**config.mk**
```make
export PLATFORM = ihp-sg13g2
export DESIGN_NAME = lcd_text_engine
export DESIGN_NICKNAME = d
export VERILOG_FILES = /design/src/rtl/lcd_pkg.sv /design/src/rtl/lcd_bus_writer.sv /design/src/rtl/lcd_text_engine.sv
export SDC_FILE = /design/constraint.sdc
export NUM_CORES = 1
export LEC_CHECK = 0
export ABC_AREA = 1
export BUFFER_PORTS_ARGS = -buffer_cell sg13g2_buf_2
export CAP_MARGIN = 30
export CORE_UTILIZATION = 56
export CTS_CLUSTER_SIZE = 6
export DETAILED_ROUTE_END_ITERATION = 8
export PLACE_DENSITY = 0.82
export SLEW_MARGIN = 20
export SYNTH_ARGS = -nofsm -noshare
export SYNTH_HDL_FRONTEND = slang
export SYNTH_SLANG_ARGS = --single-unit
```
**constraint.sdc**
```tcl
create_clock -name iCLK -period 2.6 [get_ports iCLK]
set_input_delay 0.26 -clock iCLK [delete_from_list [all_inputs] [get_ports iCLK]]
set_output_delay 0.26 -clock iCLK [all_outputs]
set_load 0.005 [all_outputs]
```
**src/rtl/lcd_pkg.sv**
```systemverilog
// Shared types and constants for the HD44780 character-LCD frame engine.
package lcd_pkg;

  // Sequencing FSM of the frame engine.
  typedef enum logic [2:0] {
    StPwrWait,
    StInit,
    StIdle,
    StAddr,
    StChar,
    StFrameEnd
  } lcd_state_e;

  // Byte-slot phases of the bus writer.
  typedef enum logic [1:0] {
    WrIdle,
    WrSetup,
    WrStrobe,
    WrGap
  } lcd_wr_state_e;

  localparam logic [7:0] FUNC_SET   = 8'h38;
  localparam logic [7:0] DISP_ON    = 8'h0C;
  localparam logic [7:0] CLEAR      = 8'h01;
  localparam logic [7:0] ENTRY_MODE = 8'h06;
  localparam logic [7:0] SET_DDRAM  = 8'h80;

  localparam logic [7:0] ROW_BASE_LO = 8'h00;
  localparam logic [7:0] ROW_BASE_HI = 8'h40;

  // Power-on command list, sent in index order.
  function automatic logic [7:0] init_cmd(input logic [1:0] idx);
    logic [7:0] cmd;
    unique case (idx)
      2'd0:    cmd = FUNC_SET;
      2'd1:    cmd = DISP_ON;
      2'd2:    cmd = CLEAR;
      default: cmd = ENTRY_MODE;
    endcase
    return cmd;
  endfunction

  // DDRAM start address of a row; rows 2/3 continue the lines of rows 0/1.
  function automatic logic [7:0] row_base(input logic [1:0] row, input logic [7:0] cols);
    logic [7:0] base;
    unique case (row)
      2'd0:    base = ROW_BASE_LO;
      2'd1:    base = ROW_BASE_HI;
      2'd2:    base = ROW_BASE_LO + cols;
      default: base = ROW_BASE_HI + cols;
    endcase
    return base;
  endfunction

endpackage

```
**src/rtl/lcd_bus_writer.sv**
```systemverilog
// Single-byte LCD bus writer: latches a byte, strobes LCD_EN for CLK_DIV cycles,
// then waits the command or clear gap before pulsing oDone.
module lcd_bus_writer
  import lcd_pkg::*;
#(
  parameter int unsigned CLK_DIV = 16,
  parameter int unsigned CMD_DLY = 2500,
  parameter int unsigned CLR_DLY = 100000
) (
  input  logic       iCLK,
  input  logic       iRST_N,
  input  logic       iStart,
  input  logic [7:0] iData,
  input  logic       iRS,
  input  logic       iGap,
  output logic       oDone,
  output logic [7:0] LCD_DATA,
  output logic       LCD_RS,
  output logic       LCD_RW,
  output logic       LCD_EN
);

  localparam logic [31:0] StrobeLast = 32'(CLK_DIV - 1);
  localparam logic [31:0] CmdLast    = 32'(CMD_DLY - 1);
  localparam logic [31:0] ClrLast    = 32'(CLR_DLY - 1);

  lcd_wr_state_e st_q, st_d;
  logic [31:0]   cnt_q, cnt_d;
  logic [7:0]    data_q, data_d;
  logic          rs_q, rs_d;
  logic          gap_q, gap_d;
  logic          en_q, en_d;
  logic          done_q, done_d;

  // Slot sequencing: setup cycle, EN strobe, idle gap, done pulse.
  always_comb begin
    st_d   = st_q;
    cnt_d  = cnt_q;
    data_d = data_q;
    rs_d   = rs_q;
    gap_d  = gap_q;
    en_d   = en_q;
    done_d = 1'b0;
    unique case (st_q)
      WrIdle: begin
        if (iStart) begin
          data_d = iData;
          rs_d   = iRS;
          gap_d  = iGap;
          st_d   = WrSetup;
        end
      end
      WrSetup: begin
        en_d  = 1'b1;
        cnt_d = StrobeLast;
        st_d  = WrStrobe;
      end
      WrStrobe: begin
        if (cnt_q == 32'd0) begin
          en_d  = 1'b0;
          cnt_d = gap_q ? ClrLast : CmdLast;
          st_d  = WrGap;
        end else begin
          cnt_d = cnt_q - 32'd1;
        end
      end
      WrGap: begin
        if (cnt_q == 32'd0) begin
          done_d = 1'b1;
          st_d   = WrIdle;
        end else begin
          cnt_d = cnt_q - 32'd1;
        end
      end
      default: st_d = WrIdle;
    endcase
  end

  // Slot state and pin registers.
  always_ff @(posedge iCLK or negedge iRST_N) begin
    if (!iRST_N) begin
      st_q   <= WrIdle;
      cnt_q  <= 32'd0;
      data_q <= 8'h00;
      rs_q   <= 1'b0;
      gap_q  <= 1'b0;
      en_q   <= 1'b0;
      done_q <= 1'b0;
    end else begin
      st_q   <= st_d;
      cnt_q  <= cnt_d;
      data_q <= data_d;
      rs_q   <= rs_d;
      gap_q  <= gap_d;
      en_q   <= en_d;
      done_q <= done_d;
    end
  end

  assign oDone    = done_q;
  assign LCD_DATA = data_q;
  assign LCD_RS   = rs_q;
  assign LCD_RW   = 1'b0;
  assign LCD_EN   = en_q;

endmodule

```
**src/rtl/lcd_text_engine.sv**
```systemverilog
// ROWS x COLS character-LCD frame engine: power-on init, then whole-frame writes
// from a snapshot of iDATA on request. Optional periodic refresh: LCD_AUTO_REFRESH_EN.
module lcd_text_engine
  import lcd_pkg::*;
#(
  parameter int unsigned ROWS        = 4,
  parameter int unsigned COLS        = 20,
  parameter int unsigned CLK_DIV     = 16,
  parameter int unsigned CMD_DLY     = 2500,
  parameter int unsigned CLR_DLY     = 100000,
  parameter int unsigned PWR_DLY     = 1000000,
  parameter int unsigned REFRESH_DLY = 5000000
) (
  input  logic                   iCLK,
  input  logic                   iRST_N,
  input  logic [ROWS*COLS*8-1:0] iDATA,
  input  logic                   iUPDATE,
  output logic                   oBUSY,
  output logic                   oDONE,
  output logic [7:0]             LCD_DATA,
  output logic                   LCD_RS,
  output logic                   LCD_RW,
  output logic                   LCD_EN
);

  localparam int unsigned FrameBits = ROWS * COLS * 8;
  localparam logic [31:0] PwrLast   = 32'(PWR_DLY - 1);
  localparam logic [5:0]  ColLast   = 6'(COLS - 1);
  localparam logic [1:0]  RowLast   = 2'(ROWS - 1);

  lcd_state_e           state_q, state_d;
  logic                 issued_q, issued_d;
  logic [1:0]           init_idx_q, init_idx_d;
  logic [31:0]          pwr_cnt_q, pwr_cnt_d;
  logic [1:0]           row_q, row_d;
  logic [5:0]           col_q, col_d;
  logic                 pending_q, pending_d;
  logic [FrameBits-1:0] frame_q, frame_d;
`ifdef LCD_AUTO_REFRESH_EN
  localparam logic [31:0] RefreshLast = 32'(REFRESH_DLY - 1);
  logic [31:0]          refresh_q, refresh_d;
`else
  // Periodic refresh is compiled out; REFRESH_DLY has no effect in this build.
  if (REFRESH_DLY == 0) begin : g_refresh_off
  end
`endif

  logic                 wr_start, wr_rs, wr_gap, wr_done;
  logic [7:0]           wr_data;
  logic [31:0]          char_idx;
  logic [FrameBits-1:0] frame_shift;

  // Select the snapshot byte for the current row/column.
  always_comb begin
    char_idx    = 32'(row_q) * COLS + 32'(col_q);
    frame_shift = frame_q >> (char_idx * 32'd8);
  end

  // Byte presented to the writer; one start per byte-state visit.
  always_comb begin
    wr_data  = 8'h00;
    wr_rs    = 1'b0;
    wr_gap   = 1'b0;
    wr_start = 1'b0;
    unique case (state_q)
      StInit: begin
        wr_data  = init_cmd(init_idx_q);
        wr_gap   = (init_idx_q == 2'd2);
        wr_start = !issued_q;
      end
      StAddr: begin
        wr_data  = SET_DDRAM | row_base(row_q, 8'(COLS));
        wr_start = !issued_q;
      end
      StChar: begin
        wr_data  = frame_shift[7:0];
        wr_rs    = 1'b1;
        wr_start = !issued_q;
      end
      default: ;
    endcase
  end

  // Sequencing FSM, pending-request capture and row/column stepping.
  always_comb begin
    state_d    = state_q;
    issued_d   = issued_q;
    init_idx_d = init_idx_q;
    pwr_cnt_d  = pwr_cnt_q;
    row_d      = row_q;
    col_d      = col_q;
    pending_d  = pending_q;
    frame_d    = frame_q;
`ifdef LCD_AUTO_REFRESH_EN
    refresh_d  = refresh_q;
`endif
    // Requests arriving while busy coalesce into one pending frame.
    if (iUPDATE) pending_d = 1'b1;
    if (wr_start) issued_d = 1'b1;
    unique case (state_q)
      StPwrWait: begin
        if (pwr_cnt_q == PwrLast) begin
          state_d    = StInit;
          init_idx_d = 2'd0;
          issued_d   = 1'b0;
        end else begin
          pwr_cnt_d = pwr_cnt_q + 32'd1;
        end
      end
      StInit: begin
        if (wr_done) begin
          issued_d = 1'b0;
          if (init_idx_q == 2'd3) state_d = StIdle;
          else init_idx_d = init_idx_q + 2'd1;
        end
      end
      StIdle: begin
`ifdef LCD_AUTO_REFRESH_EN
        if (refresh_q == RefreshLast) pending_d = 1'b1;
        else refresh_d = refresh_q + 32'd1;
`endif
        if (iUPDATE || pending_q) begin
          frame_d   = iDATA;
          pending_d = 1'b0;
          row_d     = 2'd0;
          issued_d  = 1'b0;
          state_d   = StAddr;
`ifdef LCD_AUTO_REFRESH_EN
          refresh_d = 32'd0;
`endif
        end
      end
      StAddr: begin
        if (wr_done) begin
          issued_d = 1'b0;
          col_d    = 6'd0;
          state_d  = StChar;
        end
      end
      StChar: begin
        if (wr_done) begin
          issued_d = 1'b0;
          if (col_q == ColLast) begin
            if (row_q == RowLast) begin
              state_d = StFrameEnd;
            end else begin
              row_d   = row_q + 2'd1;
              state_d = StAddr;
            end
          end else begin
            col_d = col_q + 6'd1;
          end
        end
      end
      StFrameEnd: state_d = StIdle;
      default:    state_d = StPwrWait;
    endcase
  end

  // Engine state registers; reset restarts the whole power-on sequence.
  always_ff @(posedge iCLK or negedge iRST_N) begin
    if (!iRST_N) begin
      state_q    <= StPwrWait;
      issued_q   <= 1'b0;
      init_idx_q <= 2'd0;
      pwr_cnt_q  <= 32'd0;
      row_q      <= 2'd0;
      col_q      <= 6'd0;
      pending_q  <= 1'b0;
      frame_q    <= '0;
`ifdef LCD_AUTO_REFRESH_EN
      refresh_q  <= 32'd0;
`endif
    end else begin
      state_q    <= state_d;
      issued_q   <= issued_d;
      init_idx_q <= init_idx_d;
      pwr_cnt_q  <= pwr_cnt_d;
      row_q      <= row_d;
      col_q      <= col_d;
      pending_q  <= pending_d;
      frame_q    <= frame_d;
`ifdef LCD_AUTO_REFRESH_EN
      refresh_q  <= refresh_d;
`endif
    end
  end

  assign oBUSY = !((state_q == StIdle) && !pending_q);
  assign oDONE = (state_q == StFrameEnd);

  lcd_bus_writer #(
    .CLK_DIV (CLK_DIV),
    .CMD_DLY (CMD_DLY),
    .CLR_DLY (CLR_DLY)
  ) u_writer (
    .iCLK     (iCLK),
    .iRST_N   (iRST_N),
    .iStart   (wr_start),
    .iData    (wr_data),
    .iRS      (wr_rs),
    .iGap     (wr_gap),
    .oDone    (wr_done),
    .LCD_DATA (LCD_DATA),
    .LCD_RS   (LCD_RS),
    .LCD_RW   (LCD_RW),
    .LCD_EN   (LCD_EN)
  );

endmodule

```
==> flow_metrics.py, run 1 <==
metrics = {
    "outcome": {
        "outcome": "finished with violations",
        "violations": "max-fanout violations",
    },
    "clock_tree": {
        "root_buffer": "buf_16",
        "h-tree-depth": 5,
        "postCtsSetupRepairBufs": 0,
        "clockBufferDepth": 4,
        "clk_pin_slew_ns": 0.02,
        "insertion_delay_ns": 0.41,
        "clkSinkCount": 733,
        "cts_tree": "done",
        "cts_buffers": 172,
    },
    "power": {
        "ir_drop_mv": 8.88,
        "power.total_mw": 30.1,
        "p_leak_nw": 2480,
        "powerDensity_mw_per_mm2": 373,
    },
    "grt": {
        "grt_pass1_wl_um": 247000,
        "grt_max_degree": 17,
        "grt_overflow": 0,
        "antenna_found_initial": 1,
        "track_usage_pct": 16.6,
        "grt_pass1_vias": 29200,
    },
    "synthesis": {
        "ys_ff_latch": 733,
        "synth_area_mm2": 0.0610,
        "synthCells": 3008,
        "synth_top_cell_by_area": "dfrbpq_1",
        "synth_cell_type_count": 34,
        "ys_seq_area_share_pct": 58.9,
        "avgSynthCellArea_um2": 20.3,
        "synth_most_common_cell": "dfrbpq_1",
        "synthFlopType": "dfrbpq_1",
        "synthTopCellsByCount": "733 x dfrbpq_1, 532 x mux2_1, 277 x a21oi_1, 252 x nor2_1, 213 x buf_1",
        "synth_warnings": 1,
        "synth_top_area_share_pct": 58.9,
        "synth_nets": 3651,
        "ys_top_cells_by_area": "dfrbpq_1 59%, mux2_1 16%, a21oi_1 4.1%, nor2_1 3.0%, a22oi_1 2.6%",
    },
    "sta": {
        "slew_viol_final": 0,
        "post-route-period-util_pct": 96.1,
        "max_freq_mhz": 400,
        "setup_viol": 0,
        "hold_viol_final": 0,
        "layout_min_cycle_time_ns": 2.50,
        "drv_fanout": 1,
        "tightest_slew_ns": 0.536,
        "skew_ns": 0.0173,
        "max_slew_margin_pct": 78.6,
        "rsz0062_at_grt": "false",
    },
    "route": {
        "vias": 31100,
        "drc": 0,
        "wl_metal4_um": 20100,
        "viasPerCell": 7.19,
        "ant_nets": 0,
        "wl_metal3_um": 77100,
        "drtIter0Drc": 3255,
        "dr.pass1.iters": 5,
        "top_layer": "Metal5",
        "wl_metal2_um": 91300,
        "drt_wl_total_um": 189000,
        "routedWlPerCell_um": 43.7,
    },
    "floorplanning": {
        "initial_core_util_pct": 56.9,
        "io_pins": 656,
        "fp-row-count": 86,
        "die-area_mm2": 0.133,
        "die_x_um": 365,
        "tapCellCount": 0,
        "core_mm2": 0.107,
        "fp.dieH_um": 365,
    },
    "min_path": {
        "hold_path_class": "input pin to flop",
        "hold_path_depth": 3,
    },
    "placed_design": {
        "place_inst": 3878,
        "dp_hpwl_um": 129000,
        "gp_congestion": 0.631,
        "io_buffers": 654,
    },
    "worst_setup_path": {
        "cp.arrival_ns": 2.76,
        "critPathRequiredTime_ns": 2.86,
        "r2r_cells": 14,
        "crit_path_max_fanout": 8,
        "crit_type": "flop to flop",
        "cp-end-kind": "flop",
        "startpoint_type": "flop",
    },
    "final_layout": {
        "drive_above_1_share_pct": 21.0,
        "final_cells": 4325,
        "area_growth_pct": 32.5,
        "nets": 4962,
    },
    "flow_run": {
        "cap_violations": 0,
    },
}
-- registers in the layout (all words and copies together), names as in the netlist --
name,cells
col_q,6
frame_q,640
init_idx_q,2
issued_q,1
pending_q,1
pwr_cnt_q,32
row_q,2
state_q,3
u_writer.LCD_DATA,8
u_writer.LCD_EN,1
u_writer.LCD_RS,1
u_writer.cnt_q,32
u_writer.gap_q,1
u_writer.oDone,1
u_writer.st_q,2
-- cell usage in the layout, fill, tap and decap left out, drive strengths merged, types with 2 or more instances in the layout --
cell type    count
nor3            28
nand2b          19
nor2b           18
o21ai          125
xnor2           37
dfrbpq         733
a221oi          71
a21o             7
nor2           263
nand2          146
nand4           13
and2             7
nor4            24
and3             4
xor2            14
a21oi          279
dlygate4sd3    267
a22oi          145
nand3          117
or3              2
buf           1277
mux2           532
inv            192
nand3b           2
-- path summary, 6_finish.rpt --
check / start / end / slack, ns
setup / recovery: row_q[0]$_DFFE_PN0P_ / u_writer.LCD_DATA[5]$_DFFE_PN0P_ / 0.10
hold / removal: iDATA[187] / frame_q[187]$_DFFE_PN0P_ / 0.05
setup reg to reg: row_q[0]$_DFFE_PN0P_ / u_writer.LCD_DATA[5]$_DFFE_PN0P_ / 0.10
hold reg to reg: pwr_cnt_q[13]$_DFFE_PN0P_ / pwr_cnt_q[13]$_DFFE_PN0P_ / 0.28
max in group asynchronous: iRST_N / frame_q[51]$_DFFE_PN0P_ / 1.47
min in group asynchronous: iRST_N / frame_q[277]$_DFFE_PN0P_ / 0.32
-- per-stage QoR --
step	hold WS, ns	cell area, um^2	utilization [%]	TNS, ns	worst slack, ns
finish	0.0477	80800	75.4	0	0.101
global route	-0.00977	80800	75.4	0	0.0261
CTS	0.000116	78300	73.1	0	0.0436
detailed placement	0.273	68400	63.8	-0.0425	-0.0425
global placement	0.267	68400	63.8	0	0.0918
floorplan	0.254	61000	-	0	0.398
-- cell type report --
class	instances	area, um^2
Antenna cell	1	5.44
Clock buffer	177	8030
Clock inverter	2	16.3
Fill cell	3757	26400
Inverter	190	1050
Multi-Input combinational cell	1854	22100
Sequential cell	733	35900
Tie cell	1	7.26
Timing Repair Buffer	1367	13700
-- critical path, stage by stage (launching register included) --
cell and delay (ns):
dfrbpq_1 0.28, nand2_2 0.15, nand2_2 0.13, buf_2 0.17
buf_1 0.17, buf_1 0.20, buf_1 0.21, buf_1 0.18
a21oi_1 0.09, a22oi_1 0.09, nand4_1 0.23, nand2_1 0.15
a21o_1 0.14, a21oi_1 0.07, o21ai_1 0.09
-- power by group --
part / internal (mW) / switching, mW
Clock: 9.89 / 4.32
Combinational: 0.487 / 0.407
Sequential: 15.0 / 0
-- routing by layer --
metal | global-route usage (%) | vias to the layer above
Metal3 | 25.3 | 2202
Metal4 | 1.96 | 79
Metal1 | - | 13800
Metal2 | 40.8 | 15000
Metal5 | 0.0644 | -
-- logic make-up after synthesis --
logic type | count (synthesis) | synth area share [%]
compound gates | 627 | 10.4
xor+xnor | 51 | 1.21
buf+inv | 420 | 4.92
flops | 733 | 58.9
mux | 532 | 15.8
other cells | 1 | 0.0119
simple gates | 644 | 8.72
-- timing repair --
item / CTS / global route
pin swaps: 0 / 0
endpoints found under the setup margin: 2 / 3
gates resized for setup: 1 / 5
hold buffers: 117 / 150
cloned: 0 / 0
hold endpoints to repair: 117 / 150
Power figures use the tool's default switching activity.
==> inputs of run 2 (changes only) <==
--- a/config.mk
+++ b/config.mk
@@ -8,10 +8,12 @@
 export ABC_AREA = 1
 export BUFFER_PORTS_ARGS = -buffer_cell sg13g2_buf_2
 export CAP_MARGIN = 30
-export CORE_UTILIZATION = 56
+export CORE_MARGIN = 20
+export CORE_UTILIZATION = 60
 export CTS_CLUSTER_SIZE = 6
 export DETAILED_ROUTE_END_ITERATION = 8
-export PLACE_DENSITY = 0.82
+export HOLD_SLACK_MARGIN = 0.08
+export PLACE_DENSITY = 0.87
 export SLEW_MARGIN = 20
 export SYNTH_ARGS = -nofsm -noshare
 export SYNTH_HDL_FRONTEND = slang
==> constraint.sdc (replaced) <==
create_clock -name iCLK -period 3.15 [get_ports iCLK]
set_input_delay 0.315 -clock iCLK [delete_from_list [all_inputs] [get_ports iCLK]]
set_output_delay 0.315 -clock iCLK [all_outputs]
set_load 0.005 [all_outputs]
==> run 2 against run 1 <==
The run still ends with max-fanout violations unresolved. Clock power decreased by 15%. Global-route usage is 4.3 points higher. First-iteration DRC count increased by 53%. Via count increased by 15%. Core utilization rose by 8.1 points. Largest cell class unchanged.
==> flow_metrics.py, run 2 (synthesis results as in run 1) <==
metrics = {
    "outcome": {
        "outcome": "finished with violations",
        "violations": "max-fanout violations",
    },
    "final_layout": {
        "top_regs": "frame_q x640, pwr_cnt_q x32, u_writer.cnt_q x32",
        "final_cell_area_mm2": 0.0834,
        "drive_above_1_share_pct": 19.9,
        "final_cell_mix": "733 x dfrbpq_1, 677 x buf_2, 532 x mux2_1, 431 x dlygate4sd3_1, 415 x buf_1",
        "nets": 5124,
        "regMostFlops": "frame_q",
        "area_growth_pct": 36.7,
        "largest_reg_flops": 640,
        "layout_commonest_cell": "dfrbpq_1",
        "final_cells": 4488,
    },
    "flow_run": {
        "cap_violations": 0,
    },
    "floorplanning": {
        "core_mm2": 0.0998,
        "fp.dieH_um": 359,
        "die-area_mm2": 0.129,
        "initial_core_util_pct": 61.1,
        "io_pins": 656,
        "die_x_um": 359,
        "fp-row-count": 83,
        "tapCellCount": 0,
    },
    "placed_design": {
        "place_area_mm2": 0.0682,
        "place_inst": 3866,
        "pre_cts_slack_ns": 0.137,
        "dp_hpwl_um": 127000,
        "gp_congestion": 0.645,
        "io_buffers": 654,
    },
    "sta": {
        "post-route-period-util_pct": 93.2,
        "hold_viol_final": 0,
        "max_freq_mhz": 340,
        "setup_tns_ns": 0,
        "drv_fanout": 1,
        "fin_ws_ns": 0.213,
        "tightest_slew_ns": 0.546,
        "layout_min_cycle_time_ns": 2.94,
        "skew_ns": 0.0299,
        "slew_viol_final": 0,
        "max_slew_margin_pct": 78.2,
        "setup_viol": 0,
    },
    "grt": {
        "antenna_found_initial": 3,
        "grt_pass1_vias": 32000,
        "grt_overflow": 0,
        "grt_max_degree": 17,
        "track_usage_pct": 20.9,
        "grt_pass1_wl_um": 294000,
    },
    "worst_setup_path": {
        "crit_type": "flop to flop",
        "crit_path_max_fanout": 7,
        "critPathRequiredTime_ns": 3.42,
        "r2r_cells": 17,
        "cp-end-kind": "flop",
        "startpoint_type": "flop",
        "cp.arrival_ns": 3.21,
    },
    "power": {
        "powerDensity_mw_per_mm2": 303,
        "pwr-share-seq_pct": 49.0,
        "clkPwrFrac_pct": 47.4,
        "p_leak_nw": 2000,
        "switching_share_pct": 16.7,
        "share_comb_of_total_power_pct": 3.6,
        "p_int_mw": 21.1,
        "p_switching_mw": 4.22,
        "power.total_mw": 25.3,
        "ir_drop_mv": 5.01,
    },
    "min_path": {
        "hold_path_class": "input pin to flop",
        "hold_path_depth": 3,
    },
    "route": {
        "viasPerCell": 7.95,
        "drt_wl_total_um": 230000,
        "drc": 0,
        "routedWlPerCell_um": 51.2,
        "dr.pass1.iters": 6,
        "vias": 35700,
        "ant_nets": 0,
        "drtIter0Drc": 4988,
    },
    "clock_tree": {
        "cts_tree": "done",
        "clkSinkCount": 733,
        "clk_pin_slew_ns": 0.02,
        "clockBufferDepth": 4,
        "cts_buffers": 172,
        "h-tree-depth": 5,
        "root_buffer": "buf_16",
        "insertion_delay_ns": 0.42,
    },
}
## run 2: final timing paths
check,to,from,slack (ns)
worst max-delay path,u_writer.cnt_q[0]$_DFFE_PN0P_,u_writer.cnt_q[0]$_DFFE_PN0P_,0.21
worst min-delay path,frame_q[394]$_DFFE_PN0P_,iDATA[394],0.12
worst max register to register,u_writer.cnt_q[0]$_DFFE_PN0P_,u_writer.cnt_q[0]$_DFFE_PN0P_,0.21
worst min register to register,pwr_cnt_q[4]$_DFFE_PN0P_,pwr_cnt_q[4]$_DFFE_PN0P_,0.27
max in group asynchronous,frame_q[490]$_DFFE_PN0P_,iRST_N,1.68
min in group asynchronous,frame_q[6]$_DFFE_PN0P_,iRST_N,0.40
## run 2: metrics by stage
step / util, % / hold slack [ns]
finish: 83.5 / 0.117
global route: 83.5 / 0.0312
CTS: 82.2 / 0.0800
detailed placement: 68.3 / 0.267
global placement: 68.3 / 0.265
floorplan: - / 0.254
## run 2: final cells by class
type | count | area (um^2)
sequential | 733 | 35900
multi-input combinational | 1854 | 22100
fill | 2582 | 16400
timing repair buffer | 1529 | 16300
clock buffer | 177 | 8030
inverter | 190 | 1050
clock inverter | 2 | 16.3
antenna | 2 | 10.9
tie | 1 | 7.26
## run 2: critical path, cell delays in order (launching register included)
cell and delay, ns:
dfrbpq_1 0.22, nor2_2 0.09, nand4_1 0.22, nor3_2 0.17, nand4_1 0.14, buf_2 0.12, nor3_2 0.12, nand4_1 0.16
buf_2 0.13, nor3_2 0.18, nand4_1 0.25, nor3_2 0.17, nand3_1 0.17, nand2_2 0.16, buf_1 0.20, buf_1 0.16
nand2_1 0.08, o21ai_1 0.05
## run 2: repair_timing
item / 4_1_cts / 5_1_grt
resized for setup: 0 / 0
endpoints found under the hold margin: 352 / 79
setup buffers: 0 / 10
setup endpoints to repair: 0 / 29
hold buffers: 352 / 79
## run 2: power groups by stage
stage	sequential, mW	clock, mW	combinational [mW]
after floorplan	12.5	0	0.000889
after global placement	12.5	0	0.478
after CTS	12.4	11.5	0.771
after detailed placement	12.5	0	0.486
final	12.4	12.0	0.912
after global routing	12.4	12.2	0.929
## run 2: per-layer routing
layer / wire length, um / vias up / part of all wire, % / GRT usage [%]
Metal5: 3670 / - / 1.6 / 0.772
Metal4: 37000 / 335 / 16 / 4.62
Metal3: 92600 / 4140 / 40 / 30.8
Metal2: 96700 / 17100 / 42 / 49.7
Metal1: - / 14100 / - / -
==> inputs of run 3 (changes only) <==
--- a/config.mk
+++ b/config.mk
@@ -10,6 +10,7 @@
 export CAP_MARGIN = 30
 export CORE_MARGIN = 20
 export CORE_UTILIZATION = 60
+export CTS_BUF_LIST = sg13g2_buf_8
 export CTS_CLUSTER_SIZE = 6
 export DETAILED_ROUTE_END_ITERATION = 8
 export HOLD_SLACK_MARGIN = 0.08
==> run 3 against run 2 <==
Critical endpoint is now u_writer.cnt_q[15]$_DFFE_PN0P_. Die area did not move. Design area down 0.59%. Maximum frequency up 1.3%. Routed wire length rose by 4.6%. The flow still finishes with violations (max-fanout violations). First-iteration DRC count increased by 6.0%. Core utilization down 0.49 points. Sequential power about the same. Power down 18%.
==> flow_metrics.py, run 3 (synthesis results as in run 1) <==
metrics = {
    "outcome": {
        "outcome": "finished with violations",
        "violations": "max-fanout violations",
    },
    "floorplanning": {
        "initial_core_util_pct": 61.1,
        "fp-row-count": 83,
        "core_mm2": 0.0998,
        "io_pins": 656,
        "die_x_um": 359,
        "fp.dieH_um": 359,
        "tapCellCount": 0,
        "die-area_mm2": 0.129,
    },
    "worst_setup_path": {
        "critPathMaxStageDelay_ns": 0.26,
        "critPathCapture": "u_writer.cnt_q[15]$_DFFE_PN0P_",
        "cp.arrival_ns": 3.21,
        "startpoint_type": "flop",
        "cp.buffers_inverters": 2,
        "crit_start": "u_writer.cnt_q[0]$_DFFE_PN0P_",
        "crit_type": "flop to flop",
        "cp-end-kind": "flop",
        "slowest_stage": "nand2_1",
        "crit_path_max_fanout": 8,
        "crit_top_cell": "nor3_2",
        "r2r_start": "u_writer.cnt_q[0]$_DFFE_PN0P_",
        "r2r-end": "u_writer.cnt_q[15]$_DFFE_PN0P_",
        "cp.depth": 16,
        "critPathRequiredTime_ns": 3.46,
        "r2r_cells": 16,
        "cp_top_family": "simple AND/OR/NAND/NOR gates",
        "path_cells": "nor2_2 > nand4_1 > nor3_2 > nand4_1 > buf_2 > nor3_2 > nand4_1 > buf_2 > nor3_2 > nand3_1 > nor3_2 > nand3_1 > nand2_2 > nand2_1 > nand2_1 > a21oi_2",
        "reg2reg_slack_ns": 0.25,
    },
    "route": {
        "drc": 0,
        "vias": 37000,
        "drtIter0Drc": 5287,
        "drt_wl_total_um": 241000,
        "routedWlPerCell_um": 51.3,
        "ant_nets": 0,
        "wl_metal3_um": 94900,
        "viasPerCell": 7.88,
        "wl_metal2_um": 97600,
        "wl_metal4_um": 44100,
        "dr.pass1.iters": 5,
    },
    "min_path": {
        "hold_path_class": "input pin to flop",
        "hold_path_depth": 3,
    },
    "clock_tree": {
        "cts-resized-gates": 0,
        "cts_buffers": 172,
        "clkSinkCount": 733,
        "clk_pin_slew_ns": 0.03,
        "cts_tree": "done",
        "insertion_delay_ns": 0.45,
        "h-tree-depth": 5,
        "root_buffer": "buf_8",
        "clockBufferDepth": 4,
    },
    "placed_design": {
        "place_area_mm2": 0.0682,
        "dp_hpwl_um": 127000,
        "place_inst": 3866,
        "gp_congestion": 0.645,
        "pre_cts_slack_ns": 0.137,
        "io_buffers": 654,
    },
    "final_layout": {
        "layout_commonest_cell": "dfrbpq_1",
        "final_cells": 4694,
        "final_cell_mix": "733 x dfrbpq_1, 677 x buf_2, 637 x dlygate4sd3_1, 532 x mux2_1, 415 x buf_1",
        "nFillCells": 2686,
        "nets": 5330,
        "multi_input_area_mm2": 0.0221,
        "largest_reg_flops": 640,
        "finish.utilization_pct": 83.0,
        "drive_above_1_share_pct": 19.0,
        "area_growth_pct": 35.9,
        "final_cell_area_mm2": 0.0829,
        "regMostFlops": "frame_q",
        "top_regs": "frame_q x640, pwr_cnt_q x32, u_writer.cnt_q x32",
        "regArea_mm2": 0.0359,
    },
    "sta": {
        "hold_viol_final": 0,
        "skew_ns": 0.0195,
        "post-route-period-util_pct": 92.0,
        "rsz0062_at_grt": "false",
        "slew_viol_final": 0,
        "max_freq_mhz": 345,
        "setup_tns_ns": 0,
        "drv_fanout": 1,
        "whs_ns": 0.126,
        "layout_min_cycle_time_ns": 2.90,
        "max_slew_margin_pct": 76.3,
        "tightest_slew_ns": 0.593,
        "setup_viol": 0,
        "fin_ws_ns": 0.251,
    },
    "power": {
        "p_leak_nw": 1980,
        "powerDensity_mw_per_mm2": 249,
        "power.total_mw": 20.6,
        "ir_drop_mv": 6.17,
    },
    "grt": {
        "grt_pass1_vias": 33800,
        "track_usage_pct": 22.4,
        "grt_overflow": 0,
        "antenna_found_initial": 2,
        "grt_pass1_wl_um": 315000,
        "grt_max_degree": 17,
    },
    "flow_run": {
        "cap_violations": 0,
    },
}
-- run 3: changes by cell type in the layout (fill, tap and decap cells not counted), sizes merged --
| cell | previous run | this run |
|---|---|---|
| dlygate4sd3 | 431 | 637 |
-- run 3: routing by layer --
metal	vias to the layer above	global-route usage (%)	part of all wire, %
Metal5	-	0.583	1.7
Metal4	415	6.84	18
Metal3	4485	32.0	39
Metal2	17500	53.1	41
Metal1	14500	-	-
-- run 3: worst register-to-register path: stages, from the launching register on --
cell      delay (ns)
dfrbpq_1        0.21
nor2_2          0.09
nand4_1         0.22
nor3_2          0.18
nand4_1         0.14
buf_2           0.12
nor3_2          0.13
nand4_1         0.16
buf_2           0.13
nor3_2          0.18
nand3_1         0.24
nor3_2          0.16
nand3_1         0.23
nand2_2         0.15
nand2_1         0.26
nand2_1         0.10
a21oi_2         0.08
-- run 3: area by class of cell --
cell class,count,area share [%]
Inverter,190,1.26
Multi-Input combinational cell,1854,26.6
Clock inverter,2,0.0197
Tie cell,1,0.00875
Timing Repair Buffer,1735,23.7
Antenna cell,2,0.0131
Clock buffer,177,5.04
Sequential cell,733,43.3
-- run 3: worst min path at each step --
| stage | slack, ns | from | endpoint |
|---|---|---|---|
| after floorplan | 0.25 | pwr_cnt_q[4]$_DFFE_PN0P_ | pwr_cnt_q[4]$_DFFE_PN0P_ |
| after global placement | 0.26 | pwr_cnt_q[4]$_DFFE_PN0P_ | pwr_cnt_q[4]$_DFFE_PN0P_ |
| after detailed placement | 0.27 | pwr_cnt_q[4]$_DFFE_PN0P_ | pwr_cnt_q[4]$_DFFE_PN0P_ |
| after CTS | 0.08 | iDATA[487] | frame_q[487]$_DFFE_PN0P_ |
| after global routing | 0.08 | iDATA[49] | frame_q[49]$_DFFE_PN0P_ |
| final | 0.13 | iDATA[49] | frame_q[49]$_DFFE_PN0P_ |
-- run 3: timing repair --
action	CTS	global route
endpoints found under the hold margin	632	5
setup buffers	0	10
endpoints found under the setup margin	0	28
hold buffers	632	5
-- run 3: where the power goes --
part	switching (mW)	total [mW]	internal, mW
clock network	3.02	7.17	4.14
registers	0	12.4	12.4
logic	0.457	1.11	0.648
